<file path="config.mk">
export PLATFORM = asap7
export DESIGN_NAME = eaglesong_coefficients
export DESIGN_NICKNAME = d
export VERILOG_FILES = /design/src/rtl/eaglesong_coefficients.sv
export SDC_FILE = /design/constraint.sdc
export NUM_CORES = 1
export LEC_CHECK = 0
export ABC_AREA = 1
export BUFFER_PORTS_ARGS = -buffer_cell BUFx4_ASAP7_75t_R
export CAP_MARGIN = 40
export CORE_MARGIN = 1.2
export CORE_UTILIZATION = 35
export CORNER = WC
export DETAILED_ROUTE_END_ITERATION = 12
export PLACE_DENSITY = 0.6
export RECOVER_POWER = 25
export SLEW_MARGIN = 10
export SYNTH_ARGS = -nofsm -noshare
export SYNTH_HDL_FRONTEND = slang
export SYNTH_SLANG_ARGS = --single-unit
</file>
<file path="constraint.sdc">
# times in ps, capacitances in fF
create_clock -name clk -period 430 [get_ports clk]
set_input_delay 21.5 -clock clk [delete_from_list [all_inputs] [get_ports clk]]
set_output_delay 21.5 -clock clk [all_outputs]
set_load 5 [all_outputs]
</file>
<file path="src/rtl/eaglesong_coefficients.sv">
// ----------------------------------------------------------------------------
// eaglesong_coefficients
//
// Rotation-coefficient ROM for the Eaglesong circulant-multiplication step.
// The table holds 48 five-bit coefficients, 16 rows of 3. Index i = 3*row + k.
// The index also feeds a sticky monitor that records any out-of-range index
// it samples.
//
// Ports
//   clk                    in   1  system clock, rising edge active
//   reset                  in   1  synchronous, active-high reset
//   index_to_request       in   7  coefficient index, legal range 0..47
//   requested_coefficient  out  5  coefficient value; 0 for indices 48..127
//   index_valid            out  1  1 when index_to_request <= 47
//   oob_seen               out  1  sticky flag, set when an illegal index is
//                                  sampled; only reset clears it
//
// Configuration
//   EAGLESONG_COEFF_PIPE_EN  When this is undefined (the default), the
//       coefficient and valid outputs are combinational.
//       When it is defined, both outputs are registered with one cycle of
//       latency, and reset forces them to 0. oob_seen is the same in both
//       builds.
// ----------------------------------------------------------------------------
module eaglesong_coefficients (
    input  logic       clk,
    input  logic       reset,
    input  logic [6:0] index_to_request,
    output logic [4:0] requested_coefficient,
    output logic       index_valid,
    output logic       oob_seen
);

    logic [4:0] w_coefficient;
    logic       w_valid;
    logic       r_oob_seen;

    assign w_valid = (index_to_request < 7'd48);

    // The k=0 entry of every row is 0, and every out-of-range index also
    // returns 0. Both cases use the default assignment, so only the k=1 and
    // k=2 entries are listed below.
    always_comb begin
        // NOTE: assign the default before the case. Without it, a case arm
        // that is missed would infer a latch, and an index that is not listed
        // could produce X.
        w_coefficient = 5'd0;
        case (index_to_request)
            7'd1:  w_coefficient = 5'd2;
            7'd2:  w_coefficient = 5'd4;
            7'd4:  w_coefficient = 5'd13;
            7'd5:  w_coefficient = 5'd22;
            7'd7:  w_coefficient = 5'd4;
            7'd8:  w_coefficient = 5'd19;
            7'd10: w_coefficient = 5'd3;
            7'd11: w_coefficient = 5'd14;
            7'd13: w_coefficient = 5'd27;
            7'd14: w_coefficient = 5'd31;
            7'd16: w_coefficient = 5'd3;
            7'd17: w_coefficient = 5'd8;
            7'd19: w_coefficient = 5'd17;
            7'd20: w_coefficient = 5'd26;
            7'd22: w_coefficient = 5'd3;
            7'd23: w_coefficient = 5'd12;
            7'd25: w_coefficient = 5'd18;
            7'd26: w_coefficient = 5'd22;
            7'd28: w_coefficient = 5'd12;
            7'd29: w_coefficient = 5'd18;
            7'd31: w_coefficient = 5'd4;
            7'd32: w_coefficient = 5'd7;
            7'd34: w_coefficient = 5'd4;
            7'd35: w_coefficient = 5'd31;
            7'd37: w_coefficient = 5'd12;
            7'd38: w_coefficient = 5'd27;
            7'd40: w_coefficient = 5'd7;
            7'd41: w_coefficient = 5'd17;
            7'd43: w_coefficient = 5'd7;
            7'd44: w_coefficient = 5'd8;
            7'd46: w_coefficient = 5'd1;
            7'd47: w_coefficient = 5'd13;
            default: w_coefficient = 5'd0;
        endcase
    end

    // The monitor looks at the raw index, not a pipelined copy. That way an
    // illegal index is flagged on the edge where it is present in both builds.
    always_ff @(posedge clk) begin
        // NOTE: use non-blocking assignments for every clocked register, so
        // that all flops sample their inputs before any of them updates.
        if (reset) begin
            r_oob_seen <= 1'b0;
        end else if (!w_valid) begin
            r_oob_seen <= 1'b1;
        end
    end

    assign oob_seen = r_oob_seen;

`ifdef EAGLESONG_COEFF_PIPE_EN
    logic [4:0] r_coefficient;
    logic       r_valid;

    always_ff @(posedge clk) begin
        if (reset) begin
            r_coefficient <= 5'd0;
            r_valid       <= 1'b0;
        end else begin
            r_coefficient <= w_coefficient;
            r_valid       <= w_valid;
        end
    end

    assign requested_coefficient = r_coefficient;
    assign index_valid           = r_valid;
`else
    assign requested_coefficient = w_coefficient;
    assign index_valid           = w_valid;
`endif

endmodule

</file>
After elaboration in Yosys (flattened, before gate mapping). Memories as Yosys holds them, arrays and structs flattened. Index checks and enable logic that the tools add are counted. W data, S select, Z words.

Bits in read-only memories: 320. Memories: 1. Register bits: 1. Logic and storage cells: 4. Output and inout port bits: 7.

Order comparisons: 1. Muxes and demuxes: 1.

Memories: (no name shown) (depth 64, bits a word 5, read ports 1, clocked after memory_dff 0, wr ports 0, RTL line 48) `case (index_to_request)`.

Operator list (count): $lt A7 B6 Y1 const B (1); $mux W5 (1).

Logic depth before layout (Yosys ltp). Gate-level depths: netlist (run 1). An unclocked memory read counts as a cell.

Depth after elaboration: 2. Gate-level depth with buffers: 9. Depth with buffers taken out: 8.

Least setup slack after synthesis (run 1). No wires, ideal clock.

Kind: in2out. Start: input index_to_request[5]. End: output requested_coefficient[2]. Data arrival time: 244.9 ps. Path slack: 163.6 ps. Buffers on the path: 2. Stages: 6. Cells stage by stage: BUFx3 > INVx2 > OA21x2 > BUFx2 > NAND2x1 > AOI21x1.

Longest elaborated chain between the ends: 2.

RTL lines: start, declared (RTL line 28) `input logic [6:0] index_to_request,`; $mem_v2 Z64 W5; $mux W5 (RTL line 48); end, declared (RTL line 29) `output logic [4:0] requested_coefficient,`.

Every way passes these cells.

Worst setup path in the final report (run 1).
Start: input index_to_request[1]. End: output requested_coefficient[0].

The elaborated chain is that of the path after synthesis.

==> summary.txt, run 1 <==
GRT
  – Largest net degree at the start of global routing: 12
  – Total Routing Usage GR: 0.0394
  – First-pass GRT wire length: 330 um
  – Vias in the first global route: 770
  – Overflow after GRT: 0

Timing
  – Setup total negative slack: 0 ps
  – Relative slew slack: 0.553
  – Worst Max-Slew Pin Slew: ~140 ps
  – Fmax: between 2000 and 3000 MHz
  – Final setup viols: 0
  – Unrepaired setup endpoints after global routing: false
  – Hold Fails Final Rpt: 0
  – Final Skew: 0 ps
  – Slew Limit Fails: 0
  – Final period util: 0.784
  – Tmin final: 337 ps

Power
  – Leakage power: about 120 nW
  – VDD IR max: around 0.0011 V
  – PD cells: 2180 nW/um2
  – Total power: 26.5 uW

Synth
  – Synth Register Bits: 1
  – Sequential-to-total area share from yosys stat: 0.0287
  – Cell variety after synth: 23
  – Mapped Area: 10.2 um2
  – Synth warnings: 1
  – Area share of the largest cell type after synthesis: 0.172
  – Synth area leaders: OAI21x1, AOI21x1, NAND2x1
  – Synthesized area per cell: 0.103 um2
  – Cell count after synthesis: 99
  – Syn_nets: 108
  – Dominant cell type by area after synthesis: OAI21x1

Worst setup path
  – Critical path class: primary input to primary output
  – Crit-path leading delay family: buffers and inverters
  – Worst path required time: 409 ps
  – Critical Path, Cell by Cell: BUFx4 -> INVx4 -> NAND2x2 -> NAND2x1 -> INVx2 -> OAI21x1 -> AOI21x1 -> AOI21x1 -> NOR2x2 -> BUFx4
  – Bufs and invs on worst path: 4
  – Critical Path Max Stage Delay: 50 ps
  – Worst Setup End Kind: primary output
  – Critical path's slowest cell: BUFx4
  – Critical path arrival: 315 ps
  – CP startpoint kind: primary input
  – Worst-path fanout max: 7

Route
  – Total number of vias: 798
  – Drt first-iter violations: 21
  – DRC: 0
  – Routed WL: 180 um
  – Vias per cell: 5.47
  – Pre-antenna DRT Iters: 2
  – Detail Route Antenna Nets: 0
  – WL/cell: between 1 and 1.5 um

Placed design
  – Port Buffers: 15
  – Placed Instances: ~150
  – Routability cong.: 0.449
  – DP HPWL: 163 um

Die
  – Die X: around 7.8 um
  – Std cell rows: 19
  – Die height: 7.79 um
  – Ports: 16
  – Initial core utilization: 0.371
  – Die area: 60.7 um2
  – Core area: about 27 um2

Clocking
  – Post-CTS sizing: 0
  – Clock slew at reported path FFs: 0.1 ps
  – Setup Fix Bufs, Post-CTS: 0
  – Hold Buf Count CTS: 0
  – Clock latency on the worst-skew pair: 0.04 ps

Cells and area
  – # nets final: 119
  – Core Util, Final: 0.442
  – Area Growth Syn to Fin: 19.1%
  – Fill cells: 179
  – Share of cells above drive strength 1: 0.370
  – Ant. Diodes: 0
  – Non-Filler Instances: 146
  – Commonest non-fill, non-tap cells in the layout: OAI21x1, BUFx4, AOI21x1
  – Largest register FFs: 1

Min path
  – Hold/Removal Path Class: primary input to flip-flop

Flow run
  – Max_cap viols: 0

Run status
  – Outcome: completed
==> report_power, final <==
part | leakage (nW) | internal [mW] | switching [mW]
logic | 121 | 0.00952 | 0.0144
clock network | 0 | 0 | 0
registers | 3.04 | 0.00236 | 0.000118
total | 124 | 0.0119 | 0.0145
==> area by class of cell <==
cell class / instances / area [um2] / area share
multi-input cells: 79 / 8.43 / 0.696
well taps: 38 / 1.11 / 0.0915
flip-flops and latches: 1 / 0.292 / 0.0241
repair buffers: 17 / 1.68 / 0.138
inverters: 11 / 0.612 / 0.0505
==> path summary, 6_finish.rpt <==
check,start,endpoint,slack [ps],cells after the start
setup / recovery,index_to_request[1],requested_coefficient[0],93,10
hold / removal,reset,oob_seen,46,2
setup reg to reg,oob_seen,oob_seen,300,1
hold reg to reg,oob_seen,oob_seen,79,1
==> logic make-up after synthesis <==
| group | count (synthesis) | share of synthesized area |
|---|---|---|
| DFF | 1 | 0.0287 |
| AOI/OAI and AO/OA | 40 | 0.433 |
| buffers and inverters | 19 | 0.143 |
| and+or+nand+nor | 39 | 0.395 |
==> synthesized netlist by cell type, drive strengths merged <==
master	instances
NAND2	16
OA21	4
NOR3	1
NAND3	1
DFFHQN	1
OR2	1
OR3	1
AND3	1
OAI21	15
INV	11
BUF	8
AOI21	14
AO21	7
AND2	5
NOR2	13
==> per-layer routing <==
metal	share of wire	wire length [um]	global-route usage	vias up
M7	0	0	0	-
M6	0	0	0	0
M5	0.033	6	0.00570	0
M4	0.078	14	0.00417	7
M3	0.49	88	0.0833	34
M2	0.39	71	0.0951	417
M1	-	-	-	340
==> stage by stage <==
stage	setup WS (ps)	hold slack [ps]	instance area (um2)
global placement	87.0	45.4	12.1
global route	75.0	48.0	12.1
finish	93.0	45.9	12.1
CTS	91.9	45.7	12.1
floorplan	164	12.8	10.2
detailed placement	91.5	46.2	12.1
Note: power is estimated with default switching activity, not from simulation.
==> run 2: changes to the inputs <==
==> constraint.sdc (replaced) <==
# times in ps, capacitances in fF
create_clock -name clk -period 320 [get_ports clk]
set_input_delay 16 -clock clk [delete_from_list [all_inputs] [get_ports clk]]
set_output_delay 16 -clock clk [all_outputs]
set_load 5 [all_outputs]
==> summary.txt, run 2 (synthesis gave the netlist of run 1 again) <==
Route
  – Drt first-iter violations: 5
  – WL/cell: 1.19 um
  – Vias per cell: ~5.3
  – DRC: 0
  – Total number of vias: 802
  – Detail Route Antenna Nets: 0
  – Pre-antenna DRT Iters: 3
  – Routed WL: 179 um

Timing
  – Slew Limit Fails: 0
  – Worst Max-Slew Pin Slew: 91.8 ps
  – Setup total negative slack: 0 ps
  – Tmin final: 310 ps
  – Relative slew slack: 0.713
  – Hold Fails Final Rpt: 0
  – Final period util: 0.968
  – Final Skew: 0 ps
  – Unrepaired setup endpoints after global routing: false
  – Fmax: 3230 MHz
  – Final setup viols: 0

GRT
  – Overflow after GRT: 0
  – Total Routing Usage GR: 0.0371
  – Vias in the first global route: ~750
  – Largest net degree at the start of global routing: 9
  – First-pass GRT wire length: between 300 and 400 um

Worst setup path
  – Critical path arrival: 294 ps
  – Worst path required time: 304 ps
  – Worst-path fanout max: 8
  – Critical Path, Cell by Cell: BUFx4 -> BUFx2 -> NOR2x1 -> INVx1 -> AO21x1 -> AOI21x1 -> NOR2x2 -> BUFx4
  – CP startpoint kind: primary input
  – Critical path's slowest cell: BUFx4
  – Crit-path leading delay family: buffers and inverters
  – CP dominant cell by count: BUFx4
  – Critical path class: primary input to primary output
  – Worst Setup End Kind: primary output
  – Critical Path Max Stage Delay: 49 ps
  – Bufs and invs on worst path: 4

Cells and area
  – Largest register FFs: 1
  – Fill cells: 155
  – Core Util, Final: 0.463
  – Ant. Diodes: 0
  – Share of cells above drive strength 1: 0.429
  – Commonest non-fill, non-tap cell in the layout: OAI21x1
  – Area Growth Syn to Fin: 24.8%
  – # nets final: around 120
  – Commonest non-fill, non-tap cells in the layout: OAI21x1, AOI21x1, BUFx4
  – Non-Filler Instances: 150

Placed design
  – Routability cong.: 0.447
  – Placed Instances: 150
  – DP HPWL: 168 um
  – Port Buffers: 15

Run status
  – Outcome: completed

Min path
  – Hold/Removal Path Class: primary input to flip-flop

Power
  – Leakage power: 133 nW
  – PD cells: roughly 2900 nW/um2
  – VDD IR max: 0.00152 V

Clocking
  – Setup Fix Bufs, Post-CTS: 0
  – Clock slew at reported path FFs: about 0.22 ps
  – Clock latency on the worst-skew pair: 0.07 ps

Die
  – Die X: about 7.8 um
  – Ports: 16
  – Std cell rows: 19
  – Initial core utilization: 0.371
  – Die height: 7.79 um
  – Core area: 27.4 um2
  – Die area: 60.7 um2

Flow run
  – Max_cap viols: 0
## run 2: cell types whose count changed in the layout (fill, tap and decap cells not counted), sizes merged
| cell | before | now |
|---|---|---|
| BUF | 17 | 21 |
## run 2: area by class of cell
cell class	count	area [um2]	area share
Timing Repair Buffer	21	2.04	0.161
Sequential cell	1	0.292	0.0230
Tap cell	38	1.11	0.0873
Multi-Input combinational cell	79	8.60	0.677
Inverter	11	0.656	0.0517
## run 2: timing repair
action                     CTS  global route
pin swaps                    1             2
resized for setup            2             7
hold buffers                 0             0
gates cloned                 0             0
setup endpoints to repair    2             5
## run 2: final timing paths
check | start | to | slack, ps | cells after the start
max | index_to_request[2] | requested_coefficient[0] | 10 | 8
min | reset | oob_seen | 40 | 2
max reg2reg | oob_seen | oob_seen | 192 | 1
min reg2reg | oob_seen | oob_seen | 77 | 1
## run 2: per-stage QoR
step	setup slack (ps)	power, mW	cell area, um2	hold slack (ps)
floorplan	64.6	0.0308	10.2	7.32
finish	10.2	0.0370	12.7	40.1
CTS	0.827	0.0369	12.6	40.6
detailed placement	-4.11	0.0365	12.4	40.5
global route	0.223	0.0387	12.7	42.2
global placement	-0.388	0.0364	12.4	40.0
## run 2: where the power goes
| group | switching, mW | total [mW] | internal (mW) |
|---|---|---|---|
| Combinational | 0.0199 | 0.0337 | 0.0136 |
| Sequential | 0.000147 | 0.00331 | 0.00316 |
| Clock | 0 | 0 | 0 |
| Total | 0.0201 | 0.0370 | 0.0168 |
## run 2: metal layers
| layer | GRT usage | routed length (um) |
|---|---|---|
| M7 | 0 | 0 |
| M6 | 0 | 0 |
| M5 | 0.00427 | 5 |
| M4 | 0.00486 | 9 |
| M3 | 0.0801 | 89 |
| M2 | 0.0878 | 74 |
==> run 3: changes to the inputs <==
--- a/config.mk
+++ b/config.mk
@@ -5,14 +5,14 @@
 export SDC_FILE = /design/constraint.sdc
 export NUM_CORES = 1
 export LEC_CHECK = 0
-export ABC_AREA = 1
 export BUFFER_PORTS_ARGS = -buffer_cell BUFx4_ASAP7_75t_R
 export CAP_MARGIN = 40
 export CORE_MARGIN = 1.2
 export CORE_UTILIZATION = 35
 export CORNER = WC
+export CTS_CLUSTER_SIZE = 8
 export DETAILED_ROUTE_END_ITERATION = 12
-export PLACE_DENSITY = 0.6
+export PLACE_DENSITY = 0.61
 export RECOVER_POWER = 25
 export SLEW_MARGIN = 10
 export SYNTH_ARGS = -nofsm -noshare
==> summary.txt, run 3 <==
Run status
  – Outcome: completed

Synth
  – Cell variety after synth: 29
  – Synth warnings: 1
  – Mapped Area: 9.04 um2
  – Most common cell in the netlist: INVx1
  – Area share of the largest cell type after synthesis: 0.0677
  – Post-synth top cells: INVx1, AND2x2, NAND2x1, AO21x1, OR4x1
  – Cell count after synthesis: 90
  – Synthesized area per cell: roughly 0.10 um2
  – Syn_nets: 99
  – Dominant cell type by area after synthesis: AND2x2
  – Synth Register Bits: 1
  – Sequential-to-total area share from yosys stat: 0.0323
  – Synth area leaders: AND2x2, NAND2x1, OR4x1
  – Dominant synthesized flop cell: DFFHQNx1
  – Async set-or-reset flop fraction in the synthesized netlist: 0

Die
  – Die height: 7.48 um
  – Std cell rows: 18
  – Core area: 24.4 um2
  – Initial core utilization: 0.370
  – Ports: 16
  – Die area: ~56 um2
  – Die X: 7.48 um

Timing
  – Unrepaired setup endpoints after global routing: true
  – Tmin final: approximately 310 ps
  – Final setup viols: 0
  – Final period util: 0.981
  – Worst Max-Slew Pin Slew: around 57 ps
  – Hold Fails Final Rpt: 0
  – Final Skew: 0 ps
  – Setup total negative slack: 0 ps
  – Fmax: 3190 MHz
  – Relative slew slack: 0.822
  – WHS: 40.3 ps
  – Slew Limit Fails: 0

Clocking
  – Hold Buf Count CTS: 0
  – Clock slew at reported path FFs: 0.1 ps
  – Clock latency on the worst-skew pair: 0.03 ps

Worst setup path
  – Critical path arrival: roughly 300 ps
  – CP startpoint kind: primary input
  – Critical Path, Cell by Cell: BUFx4 -> XNOR2x2 -> OR3x1 -> AO21x1 -> NAND2x1 -> AND4x2 -> BUFx6f
  – Worst path required time: slightly above 300 ps
  – Worst-path fanout max: 5
  – R2R setup slack: 190 ps
  – Critical path class: primary input to primary output
  – Critical Path Max Stage Delay: approximately 63 ps
  – Critical path's slowest cell: XNOR2x2
  – Worst Setup End Kind: primary output

Power
  – Reg power frac: 0.093
  – Internal power: 20.3 uW
  – PD cells: ~2900 nW/um2
  – Clk network pwr share: 0
  – VDD IR max: 0.00121 V
  – Leakage power: around 150 nW
  – Comb power frac: 0.907
  – Switching portion of total power: 0.430
  – Switching pwr: 15.4 uW

GRT
  – Overflow after GRT: 0
  – Total Routing Usage GR: 0.0463
  – Vias in the first global route: approximately 800
  – Largest net degree at the start of global routing: 11
  – First-pass GRT wire length: approximately 360 um

Flow run
  – Max_cap viols: 0

Route
  – M2 WL: 87 um
  – Total number of vias: just under 900
  – Vias per cell: between 5 and 6
  – Drt first-iter violations: 32
  – M4 Routed Length: between 15 and 20 um
  – DRC: 0
  – Pre-antenna DRT Iters: 3
  – Wire length on M3: roughly 99 um
  – Routed WL: 209 um
  – WL/cell: 1.41 um
  – Detail Route Antenna Nets: 0

Cells and area
  – Commonest non-fill, non-tap cells in the layout: BUFx2, BUFx4, NAND2x1
  – Commonest non-fill, non-tap cell in the layout: BUFx2
  – Ant. Diodes: 0
  – Share of cells above drive strength 1: 0.536
  – Multi-input gate area in the final layout: ~7.6 um2
  – Reg area: 0.292 um2
  – # nets final: 123
  – Area Growth Syn to Fin: 37.7%
  – Fill cells: 149
  – Largest register FFs: 1

Min path
  – Hold/Removal Path Class: primary input to flip-flop

Placed design
  – Routability cong.: 0.467
  – Port Buffers: 15
  – DP HPWL: about 180 um
[run 3: cell count changes after synthesis, moves of 4 or more]
cell,before,now
NOR2x1,9,4
OR4x1,0,6
AOI21x1,14,1
INVx1,4,9
NAND2x1,13,7
OAI21x1,15,1
AO32x1,0,4
NOR2x2,4,0
INVx2,5,0
[run 3: through the flow]
stage | utilization | instances | power [mW] | instance area, um2 | setup WS [ps]
5_1_grt | 0.510 | 148 | 0.0375 | 12.5 | -0.0542
3_3_place_gp | 0.499 | 148 | 0.0350 | 12.2 | -9.74
3_5_place_dp | 0.499 | 148 | 0.0350 | 12.2 | -8.43
2_1_floorplan | - | 90 | 0.0266 | 9.04 | 44.3
6_report | 0.510 | 148 | 0.0359 | 12.5 | 6.08
4_1_cts | 0.506 | 148 | 0.0357 | 12.3 | 0.345
[run 3: critical path, delay by kind of cell]
| kind | cells | cell delay (ps) |
|---|---|---|
| buffers and inverters | 2 | 66 |
| AND/OR/NAND/NOR | 3 | 117 |
| XOR/XNOR | 1 | 63 |
| AO/OA/AOI/OAI | 1 | 35 |
[run 3: timing repair]
action / CTS / global route
setup buffers: 0 / 0
setup endpoints to repair: 5 / 5
resized for setup: 7 / 6
pin swaps: 0 / 6
[run 3: cells by family (layout without fill, tap and decap cells)]
group                     after synthesis  count (layout)  share of synthesized area
DFF                                     1               1                     0.0323
buffers and inverters                  19              41                      0.139
and+or+nand+nor                        38              38                      0.392
AOI/OAI and AO/OA                      25              25                      0.310
xor gates and xnor gates                7               7                      0.127
[run 3: layout make-up]
type	count	area share
Multi-Input combinational cell	70	0.607
Sequential cell	1	0.0234
Inverter	9	0.0351
Tap cell	36	0.0843
Timing Repair Buffer	32	0.251
[run 3: power by group through the flow]
stage	registers [mW]	clock network, mW	logic [mW]
finish	0.00333	0	0.0326
global route	0.00334	0	0.0342
CTS	0.00333	0	0.0324
detailed placement	0.00333	0	0.0317
global placement	0.00332	0	0.0317
floorplan	0.00331	0	0.0233
[run 3: final timing paths]
| path | startpoint | end | cells past startpoint |
|---|---|---|---|
| worst max-delay path | index_to_request[1] | requested_coefficient[4] | 7 |
| worst min-delay path | reset | oob_seen | 2 |
| worst max register to register | oob_seen | oob_seen | 1 |
| worst min register to register | oob_seen | oob_seen | 1 |
[run 3: layer usage]
metal	global-route usage	vias up	share of wire
M4	0.00507	5	0.081
M7	0	-	0
M3	0.0937	45	0.47
M2	0.117	462	0.42
M5	0.00445	0	0.019
M1	-	361	-
M6	0	0	0
